### config.mk
export PLATFORM = asap7
export DESIGN_NAME = rcv_sample_assembler
export DESIGN_NICKNAME = d
export VERILOG_FILES = /design/src/rtl/rcv_sample_assembler.sv
export SDC_FILE = /design/constraint.sdc
export NUM_CORES = 1
export LEC_CHECK = 0
export BUFFER_PORTS_ARGS = -buffer_cell BUFx2_ASAP7_75t_R
export CORE_ASPECT_RATIO = 2
export CORE_MARGIN = 1
export CORE_UTILIZATION = 60
export CORNER = WC
export DETAILED_ROUTE_END_ITERATION = 12
export GPL_ROUTABILITY_DRIVEN = 1
export HOLD_SLACK_MARGIN = 5.0
export PLACE_DENSITY = 0.83
export SLEW_MARGIN = 5
export SYNTH_ARGS = -nofsm -noshare
export SYNTH_HDL_FRONTEND = slang
export SYNTH_SLANG_ARGS = --single-unit
### constraint.sdc
# times in ps, capacitances in fF
create_clock -name clk -period 810 [get_ports clk]
set_input_delay 40.5 -clock clk [delete_from_list [all_inputs] [get_ports clk]]
set_output_delay 40.5 -clock clk [all_outputs]
set_load 0.5 [all_outputs]
### src/rtl/rcv_sample_assembler.sv
// Receive-side control for the FIR serial link: pairs two UART bytes (LSB, then MSB)
// into a 16-bit sample and hands it to the FIR over a valid/ready handshake.
module rcv_sample_assembler #(
    parameter logic [19:0] TIMEOUT_CYCLES = 20'd100000,
    parameter int unsigned TMR_W          = 20
) (
    input  logic        clk,
    input  logic        rst,
    input  logic        RxD_data_ready,
    input  logic [7:0]  RxD_data,
    input  logic        FIR_ready,
    output logic [15:0] FIR_sample,
    output logic        FIR_valid_in,
    output logic        overrun,
    output logic        timeout_err
);

    typedef enum logic [1:0] {
        IDLE    = 2'd0,
        GET_MSB = 2'd1,
        PRESENT = 2'd2
    } state_t;

    state_t             state;
    state_t             state_nxt;
    logic [7:0]         lsb_reg;
    logic [7:0]         lsb_nxt;
    logic [TMR_W-1:0]   timer;
    logic [TMR_W-1:0]   timer_nxt;
    logic [15:0]        sample_nxt;
    logic               valid_nxt;
    logic               overrun_nxt;
    logic               timeout_nxt;
    logic               expired;

    // Last cycle the MSB may still arrive; a strobe on this cycle still completes the sample.
    assign expired = (TIMEOUT_CYCLES != 20'd0) &&
                     (timer == TMR_W'(TIMEOUT_CYCLES - 20'd1));

    // State register; all outputs and datapath registers load here.
    always_ff @(posedge clk) begin
        if (rst) begin
            state        <= IDLE;
            lsb_reg      <= 8'd0;
            timer        <= '0;
            FIR_sample   <= 16'd0;
            FIR_valid_in <= 1'b0;
            overrun      <= 1'b0;
            timeout_err  <= 1'b0;
        end else begin
            state        <= state_nxt;
            lsb_reg      <= lsb_nxt;
            timer        <= timer_nxt;
            FIR_sample   <= sample_nxt;
            FIR_valid_in <= valid_nxt;
            overrun      <= overrun_nxt;
            timeout_err  <= timeout_nxt;
        end
    end

    // Next-state logic.
    always_comb begin
        state_nxt = IDLE;
        case (state)
            IDLE:    state_nxt = RxD_data_ready ? GET_MSB : IDLE;
            GET_MSB: begin
                if (RxD_data_ready)  state_nxt = PRESENT;
                else if (expired)    state_nxt = IDLE;
                else                 state_nxt = GET_MSB;
            end
            PRESENT: begin
                if (!FIR_ready)          state_nxt = PRESENT;
                else if (RxD_data_ready) state_nxt = GET_MSB;
                else                     state_nxt = IDLE;
            end
            default: state_nxt = IDLE;
        endcase
    end

    // Next values for outputs and datapath registers.
    always_comb begin
        lsb_nxt     = lsb_reg;
        timer_nxt   = timer;
        sample_nxt  = FIR_sample;
        valid_nxt   = FIR_valid_in;
        overrun_nxt = 1'b0;
        timeout_nxt = 1'b0;
        case (state)
            IDLE: begin
                valid_nxt = 1'b0;
                if (RxD_data_ready) begin
                    lsb_nxt   = RxD_data;
                    timer_nxt = '0;
                end
            end
            GET_MSB: begin
                valid_nxt = 1'b0;
                if (RxD_data_ready) begin
                    sample_nxt = {RxD_data, lsb_reg};
                    valid_nxt  = 1'b1;
                end else if (expired) begin
                    timeout_nxt = 1'b1;
                    lsb_nxt     = 8'd0;
                    timer_nxt   = '0;
                end else begin
                    timer_nxt = timer + TMR_W'(1);
                end
            end
            PRESENT: begin
                if (FIR_ready) begin
                    valid_nxt = 1'b0;
                    if (RxD_data_ready) begin
                        lsb_nxt   = RxD_data;
                        timer_nxt = '0;
                    end
                end else if (RxD_data_ready) begin
                    overrun_nxt = 1'b1;
                end
            end
            default: begin
                lsb_nxt    = 8'd0;
                timer_nxt  = '0;
                sample_nxt = 16'd0;
                valid_nxt  = 1'b0;
            end
        endcase
    end

endmodule

==> results by stage, run 1 <==
Final layout:
- Leaving out fill and tap cells, the most frequent cells in the layout are DFFHQNx1 (49), BUFx2 (46), INVx1 (27).
- The proportion of layout cells with a drive suffix above 1 is 0.350.
- After routing the design area is roughly 37 um^2.
- The flip-flop count of the largest register after layout is 20.
- The number of antenna diodes is 0.
- The area growth from synthesis to layout is 15.4%.
- After the last flow step, the layout net total stands at between 200 and 300.
- The commonest non-fill, non-tap cell in the layout is DFFHQNx1.

Synthesis:
- The synthesized netlist occupies a cell area of 31.6 um^2.
- The share of the synthesized area in the top cell type is 0.452.
- The share of the Yosys chip area taken by registers is 0.452.
- The most used flip-flop cell after synthesis is DFFHQNx1.
- The synthesized net count is around 250.
- The synthesized netlist cell count is 240.
- The netlist uses 27 different library cells.
- Ranked by total cell area, the synthesized netlist is headed by DFFHQNx1 (45%), AND2x2 (6.9%), AND3x1 (5.8%).
- The cell taking the most area after synthesis is DFFHQNx1.
- Counting flops with an async set or reset pin after synthesis yields a share of 0.
- The post-synthesis register bit count is just under 50.
- For this run, the number of Yosys warnings is 1.
- The average size of a mapped cell is about 0.13 um^2.

Pwr:
- The power per standard cell area is roughly 2700 nW/um^2.
- In this run the static leakage power is about 460 nW.
- Of the total power, combinational logic draws 0.133.
- The share of total power dissipated in the clock network is 0.257.
- The reported net switching power is 25.8 uW.
- Of the total power, the share spent switching nets is 0.261.
- The relative contribution of sequential cells to total power is 0.610.
- The maximum vdd drop is between 1.5 and 2 mV.
- The final total power is 98.9 uW.
- The internal portion of the total power is a little over 70 uW.

GRT:
- Entering global routing, the biggest net connects 27 pins.
- Across every metal layer, demand over resource in global routing totals 0.0814.
- Summed over all layers, the global routing overflow is 0.
- The global-route wire length before repair is 914 um.
- The number of global-route vias before repair was approximately 2100.

Clock tree:
- The longest clock path from root to sink contains 2 buffers.
- The number of buffers inserted by hold repair at cts is 10.
- The clock-pin slew of the registers on the worst-case setup and hold paths is roughly 66 ps.
- The number of clock buffers added by TritonCTS is 5.
- The clock reaches the later pin of the worst-skew pair after 86 ps.
- CTS built an H-tree with a depth of 2.
- The number of sinks handled by clock tree synthesis is about 50.
- The number of gates resized after CTS was 0.
- The post-CTS repair timing setup buffer count is 0.
- TritonCTS built the clock tree.
- The cell at the root of the clock tree is BUFx2.

Timing:
- Summed over all failing endpoints, the final setup total negative slack is 0 ps.
- Setup repair after global routing left no endpoint under its margin.
- For the final database, setup skew stands at roughly 8.8 ps.
- Setup violations remaining at the end of the flow were counted as 0.
- The headroom to the max-slew limit is 0.209.
- The peak clock frequency supported by timing is about 1.9 GHz.
- The period utilization is 0.659.
- The final max-slew violation count was 0.
- At the pin with the least slew margin, the transition time is 253 ps.
- The clock period minus worst slack is ~530 ps.
- The hold violation total from the final report is 0.

Route:
- The iteration-0 DRC count of the detailed router is 57.
- Dividing the detail-routed wire length by the instance count gives roughly 1.6 um.
- Wires add up to ~560 um.
- The total number of vias is around 2200.
- The detail route stage leaves a number of antenna-violating nets equal to 0.
- The iteration count of the initial detailed-routing pass is 4.
- The via-per-instance ratio is approximately 6.1.
- After detailed routing, the number of remaining DRC violations is 0.

Worst setup path:
- Tracing the worst setup path back leads to its startpoint at timer[5].
- The critical register-to-register path endpoint is timer[19].
- The worst setup slack for register-to-register paths is roughly 280 ps.
- The end of the critical path is timer[19].
- Along the worst path, the maximum fanout reaches 7.
- The worst setup path is captured at a register.
- The reg-to-reg critical path startpoint is timer[5].
- STA classifies the critical path startpoint as a register.
- The worst reg2reg path depth is 6.
- The kind of critical path is register to register.
- The critical path data arrival time is 600 ps.
- The most frequent cell on the critical path is OR5x1.
- Traced cell by cell, the critical path runs through OR4x2 > OR5x1 > OR3x2 > OR5x1 > XOR2x2 > AND2x4.
- The slowest stage of the critical path is the DFFHQNx1 cell.
- The biggest cell delay along the critical path is 122 ps.
- The worst path required time is between 800 and 900 ps.

Min path:
- The worst hold path was traced through 3 stages.
- The worst hold path begins at rst.
- The class of the tightest hold or removal check is input pin to register.

Floorplanning:
- The initial utilization of the core area, before any placement, comes to 0.624.
- In this run the core area contains 37 standard-cell rows.
- The core footprint is roughly 51 um^2.
- The die covers 87.5 um^2.
- The floorplan step set the die width to slightly above 7 um.
- Measured along the y axis, the die boundary spans 12.3 um.
- For this design the top-level I/O count stands at 31.

Placement:
- The area after detailed placement is around 35 um^2.
- Detailed placement ended at an HPWL of 416 um.
- The count of buffers added on input and output ports is 30.
- At the end of routability-driven placement, the weighted congestion stood at 0.523.

Job:
- The max-cap check violation count is 0.

Outcome:
- The flow ran to the end, and the final reports show no timing, DRC or antenna violations.
-- worst min path at each step --
stage / end / slack (ps)
floorplan: overrun / 65
global placement: timer[14] / 91
detailed placement: timer[14] / 91
CTS: lsb_reg[4] / 13
global route: lsb_reg[2] / 10
finish: lsb_reg[4] / 17
-- cells by family after synthesis --
logic type      Yosys count  share of synthesized area
flops                    49                      0.452
simple gates            103                      0.301
buf+inv                  38                     0.0631
xor+xnor                  4                     0.0203
compound gates           46                      0.164
-- critical path: cells and delay by family (launching register included) --
kind | cells | cell delay, ps
flops | 1 | 122
simple gates | 5 | 334
xor+xnor | 1 | 57
-- power groups by stage --
stage / Combinational [mW] / Clock (mW) / Sequential [mW]
after floorplan: 0.0109 / 0 / 0.0622
after global placement: 0.0125 / 0 / 0.0627
after detailed placement: 0.0126 / 0 / 0.0627
after CTS: 0.0133 / 0.0259 / 0.0603
after global routing: 0.0139 / 0.0271 / 0.0605
final: 0.0132 / 0.0254 / 0.0603
-- through the flow --
stage	hold WS [ps]	instances	utilization	worst slack, ps
after global routing	10.3	351	0.720	271
after global placement	91.5	333	0.694	293
after floorplan	65.3	240	-	304
after CTS	13.4	351	0.720	278
final	17.4	351	0.720	277
after detailed placement	91.4	333	0.694	287
-- Yosys cell counts, types with 2 or more instances --
cell      number
OR2x2          5
XOR2x2         4
DFFHQNx1      49
AO21x1        10
OAI21x1        8
OAI22x1        8
AOI21x1        2
NOR2x1        14
INVx1         27
OR4x1          6
AND4x1         4
OA21x2         8
BUFx2         10
NAND2x1        9
OR3x1          7
AND2x2        25
OR5x1          4
AND3x2         3
AND3x1        21
AO32x1         9
-- per-layer routing --
| layer | wire [um] | global-route usage | share of wire | vias to the layer above |
|---|---|---|---|---|
| M4 | 34 | 0.0226 | 0.061 | 25 |
| M7 | 0 | 0 | 0 | - |
| M2 | 186 | 0.146 | 0.33 | 1128 |
| M5 | 19 | 0.0280 | 0.034 | 0 |
| M1 | - | - | - | 896 |
| M6 | 0 | 0 | 0 | 0 |
| M3 | 316 | 0.192 | 0.57 | 101 |
-- layout make-up --
type | instances | area (um^2)
multi-input cells | 153 | 15.4
flip-flops and latches | 49 | 14.3
fillers | 265 | 14.2
repair buffers | 40 | 2.92
well taps | 74 | 2.16
inverters | 27 | 1.18
clock buffers | 7 | 0.554
clock inverters | 1 | 0.0729
(Power assumes the default switching activity.)
==> run 2: changes to the inputs <==
ABC_AREA = 1   (was default)
CORE_UTILIZATION = 59   (was 60)
PLACE_DENSITY = 0.8   (was 0.83)
clock period = 500 ps   (was 810 ps; I/O delays follow)
==> run 2 against run 1 <==
Effect of this change: combinational power grew 96%; sequential share of layout area shrank 6.8 points; register-to-register slack lost 250 ps; final cell count grew 21%; synthesized cell count grew 23%; global-route usage shrank 0.27 points; sequential power grew 59%; routed wire length grew 8.8%; clock-buffer cell count shrank 1; critical path depth grew 2; critical endpoint is now lsb_reg[2]; largest cell class unchanged.
==> results by stage, run 2 <==
Route:
- The iteration-0 DRC count of the detailed router is 27 (-53%).
- The aggregate routed wire length is 606 um (+8.8%).
- The via-per-instance ratio is 5.73 (-6.4%).
- The total number of vias is 2430 (+13%).
- The DRC violation count after routing is 0 (unchanged).
- The remaining number of nets flagged by the antenna check after routing is 0 (unchanged).
- The iteration count of the initial detailed-routing pass was 4 (unchanged).
- The final routed wire length divided by cell count came to 1.43 um (-9.9%).

Min path:
- The number of cells on the worst hold path is 3 (unchanged).
- The startpoint identified for the worst hold timing path is rst.
- The path class of the tightest hold or removal check is input pin to register.
- The destination of the worst hold path is lsb_reg[6].

Pwr:
- The switching share of power is 0.277 (+0.0156).
- The leakage power is 502 nW (+8.2%).
- The power share of the clock group came to 0.279 (+0.022).
- The power per standard cell area is 3810 nW/um^2 (+41%).
- The combinational power share is 0.153 (+0.020).
- The relative contribution of sequential cells to total power is 0.568 (-0.042).
- The final total power is 169 uW (+71%).
- The cell-internal power is 122 uW (+68%).
- The reported net switching power came to 46.7 uW (+81%).
- The maximum vdd drop is 2.64 mV (+53%).

Floorplanning:
- The number of cell rows is 42 (+14%).
- The height of the die is 13.4 um (+9.4%).
- The starting density of the core is 0.598 (-0.0255).
- The core footprint is 64.3 um^2 (+27%).
- The number of placed I/O pins was 31 (unchanged).
- The width of the die is 7.71 um (+8.1%).
- The overall die area is 103 um^2 (+18%).

Job:
- The max-cap check violation count is 0 (unchanged).

GRT:
- The sum of overflow across all layers after global routing came to 0 (unchanged).
- The total global routing track utilization is 0.0787 (-0.00270).
- The global-route wire length before repair is 1050 um (+15%).
- The number of global-route vias before repair was 2412 (+17%).
- The pin count of the biggest net entering global routing is 21 (-22%).

Synthesis:
- The unique cell type count in the Yosys netlist came to 29 (+7.4%).
- The commonest cells after synthesis are INVx1 (50), DFFHQNx1 (49), AND2x2 (31), NOR2x1 (21), NAND2x1 (20).
- The share of synthesized flip-flops with an asynchronous set or reset is 0 (unchanged).
- By area the synthesized netlist is led by DFFHQNx1 (37%), AND2x2 (7.0%), NAND3x1 (5.8%).
- The share of synthesized area occupied by flip-flops and latches is 0.371 (-0.0803).
- DFFHQNx1 takes more of the synthesized area than any other cell.
- For this run, the leading register cell type out of synthesis is DFFHQNx1.
- The synthesized net count is 306 (+21%).
- The share of the synthesized area in the top cell type is 0.371 (-0.0803).
- The average size of a mapped cell is 0.131 um^2 (-0.72%).
- The synthesized netlist cell count is 294 (+23%).
- The post-synthesis register bit count is 49 (unchanged).
- The synthesis warning total was 1 (unchanged).
- The most instantiated library cell after synthesis is INVx1.
- The post-synthesis instance area was 38.5 um^2 (+22%).

Clock tree:
- The cell at the root of the clock tree is BUFx4.
- The CTS tree is done.
- The number of H-tree levels is 2 (unchanged).
- The number of sinks handled by clock tree synthesis came to 49 (unchanged).
- The clock buffer count from CTS is 5 (unchanged).
- The clock latency at the later pin of the worst-skew pair came to 85 ps (about the same).
- The clock-pin slew of the registers on the worst-case setup and hold paths came to 43 ps (-23 ps).
- The maximum buffer depth of the clock tree is 2 (unchanged).

Final layout:
- From synthesis to final layout, the design area changed by 15.1%.
- The number of fillers in the final layout is 332 (+25%).
- The number of nets in the layout is 351 (+22%).
- The flip-flop count of the largest register after layout is 20 (unchanged).
- The multi-input logic area was 20.8 um^2 (+36%).
- The proportion of layout cells with a drive suffix above 1 was 0.344 (-0.00606).
- The number of antenna diodes is 0 (unchanged).
- The library cells used most frequently in the layout, excluding fill and tap cells, are INVx1 (50), BUFx2 (49), DFFHQNx1 (48).
- The combined flip-flop and latch cell area came to 14.3 um^2 (+0.10%).
- The library cell used most frequently in the layout, excluding fill and tap cells, is INVx1.

Placement:
- The final HPWL from detailed placement is 457 um (+9.8%).
- The number of buffers added on ports is 30 (unchanged).
- The routability congestion estimate from global placement is 0.508 (-2.9%).

Timing:
- The peak clock frequency supported by timing is 2.12 GHz (+13%).
- The period utilization is 0.942 (+0.284).
- The sum of negative setup slack is 0 ps (unchanged).
- The clock period minus worst slack is 471 ps (-62.3 ps).
- The final max-slew violation count came to 0 (unchanged).
- The setup skew after layout is 6.57 ps (-2.26 ps).
- The headroom to the max-slew limit came to 0.381 (+0.172).
- Setup repair after global routing left no endpoint under its margin.
- The hold violation total from the final report is 0 (unchanged).
- The worst-margin pin slew is 198 ps (-55.2 ps).
- The count of endpoints failing setup in the final report is 0 (unchanged).
- The final hold slack is 8.12 ps (-9.31 ps).

Worst setup path:
- STA classifies the critical path endpoint as a register.
- The endpoint identified for the worst register-to-register timing path is lsb_reg[2].
- STA classifies the critical path startpoint as a register.
- The highest fanout seen on the critical path came to 11 (+4).
- The worst path required time is 568 ps (-308 ps).
- The worst reg2reg path depth came to 8 (+2).
- The critical path data arrival time is 539 ps (-61 ps).
- The worst setup slack for register-to-register paths came to 29 ps (-248 ps).
- The worst setup path is of the register to register kind.
- The reg-to-reg critical path startpoint is state[1].

Outcome:
- The flow ran to the end, and the final reports show no timing, DRC or antenna violations.
run 2: how the worst max path moves through the flow:
stage,start,depth (start not counted),endpoint
2_1_floorplan,state[0],7,timer[15]
3_3_place_gp,state[0],6,timer[15]
3_5_place_dp,state[0],6,timer[15]
4_1_cts,state[0],6,timer[15]
5_1_grt,state[0],8,lsb_reg[2]
6_report,state[1],8,lsb_reg[2]
run 2: cell type report:
cell class / count / share of cell area
multi-input cells: 181 / 0.470
flip-flops and latches: 49 / 0.323
repair buffers: 48 / 0.0790
inverters: 54 / 0.0553
well taps: 84 / 0.0553
clock buffers: 6 / 0.0132
clock inverters: 2 / 0.00395
run 2: what timing repair did:
item / in CTS / in global routing
hold buffers: 14 / 0
setup buffers: 0 / 0
gates resized for setup: 0 / 1
hold endpoints to repair: 19 / 0
endpoints found under the setup margin: 0 / 1
run 2: worst max-delay path, stage by stage (launching register included):
cell,delay [ps]
DFFHQNx1,127
NOR2x2,46
NAND2x2,37
NAND3x2,52
INVx4,40
BUFx2,68
NAND3x1,27
AOI21x1,19
BUFx2,32
run 2: cells by family (layout without fill, tap and decap cells):
group           count (synthesis)  after routing  synth area share
compound gates                 59             59             0.180
xor+xnor                        3              3            0.0125
buf+inv                        64            110            0.0872
flops                          49             49             0.371
simple gates                  119            119             0.349
run 2: power by group through the flow:
stage	registers [mW]	clock network, mW	logic (mW)
final	0.0958	0.0471	0.0259
after global routing	0.0959	0.0505	0.0273
after CTS	0.0958	0.0482	0.0260
after detailed placement	0.0998	0	0.0246
after global placement	0.0997	0	0.0242
after floorplan	0.0996	0	0.0214
run 2: metal layers:
layer  up-vias  track usage  wire length (um)
M1        1017            -                 -
M2        1313        0.159               228
M3          82        0.165               317
M4          18       0.0290                42
M5           0       0.0289                18
M6           0            0                 0
M7           -            0                 0
run 2: per-stage QoR:
step	cell area (um^2)	worst slack, ps	util	cells
after CTS	44.3	21.6	0.689	424
final	44.3	28.9	0.689	424
after floorplan	38.5	104	-	294
after detailed placement	42.5	33.0	0.661	402
after global routing	44.3	6.82	0.689	424
after global placement	42.5	51.4	0.661	402
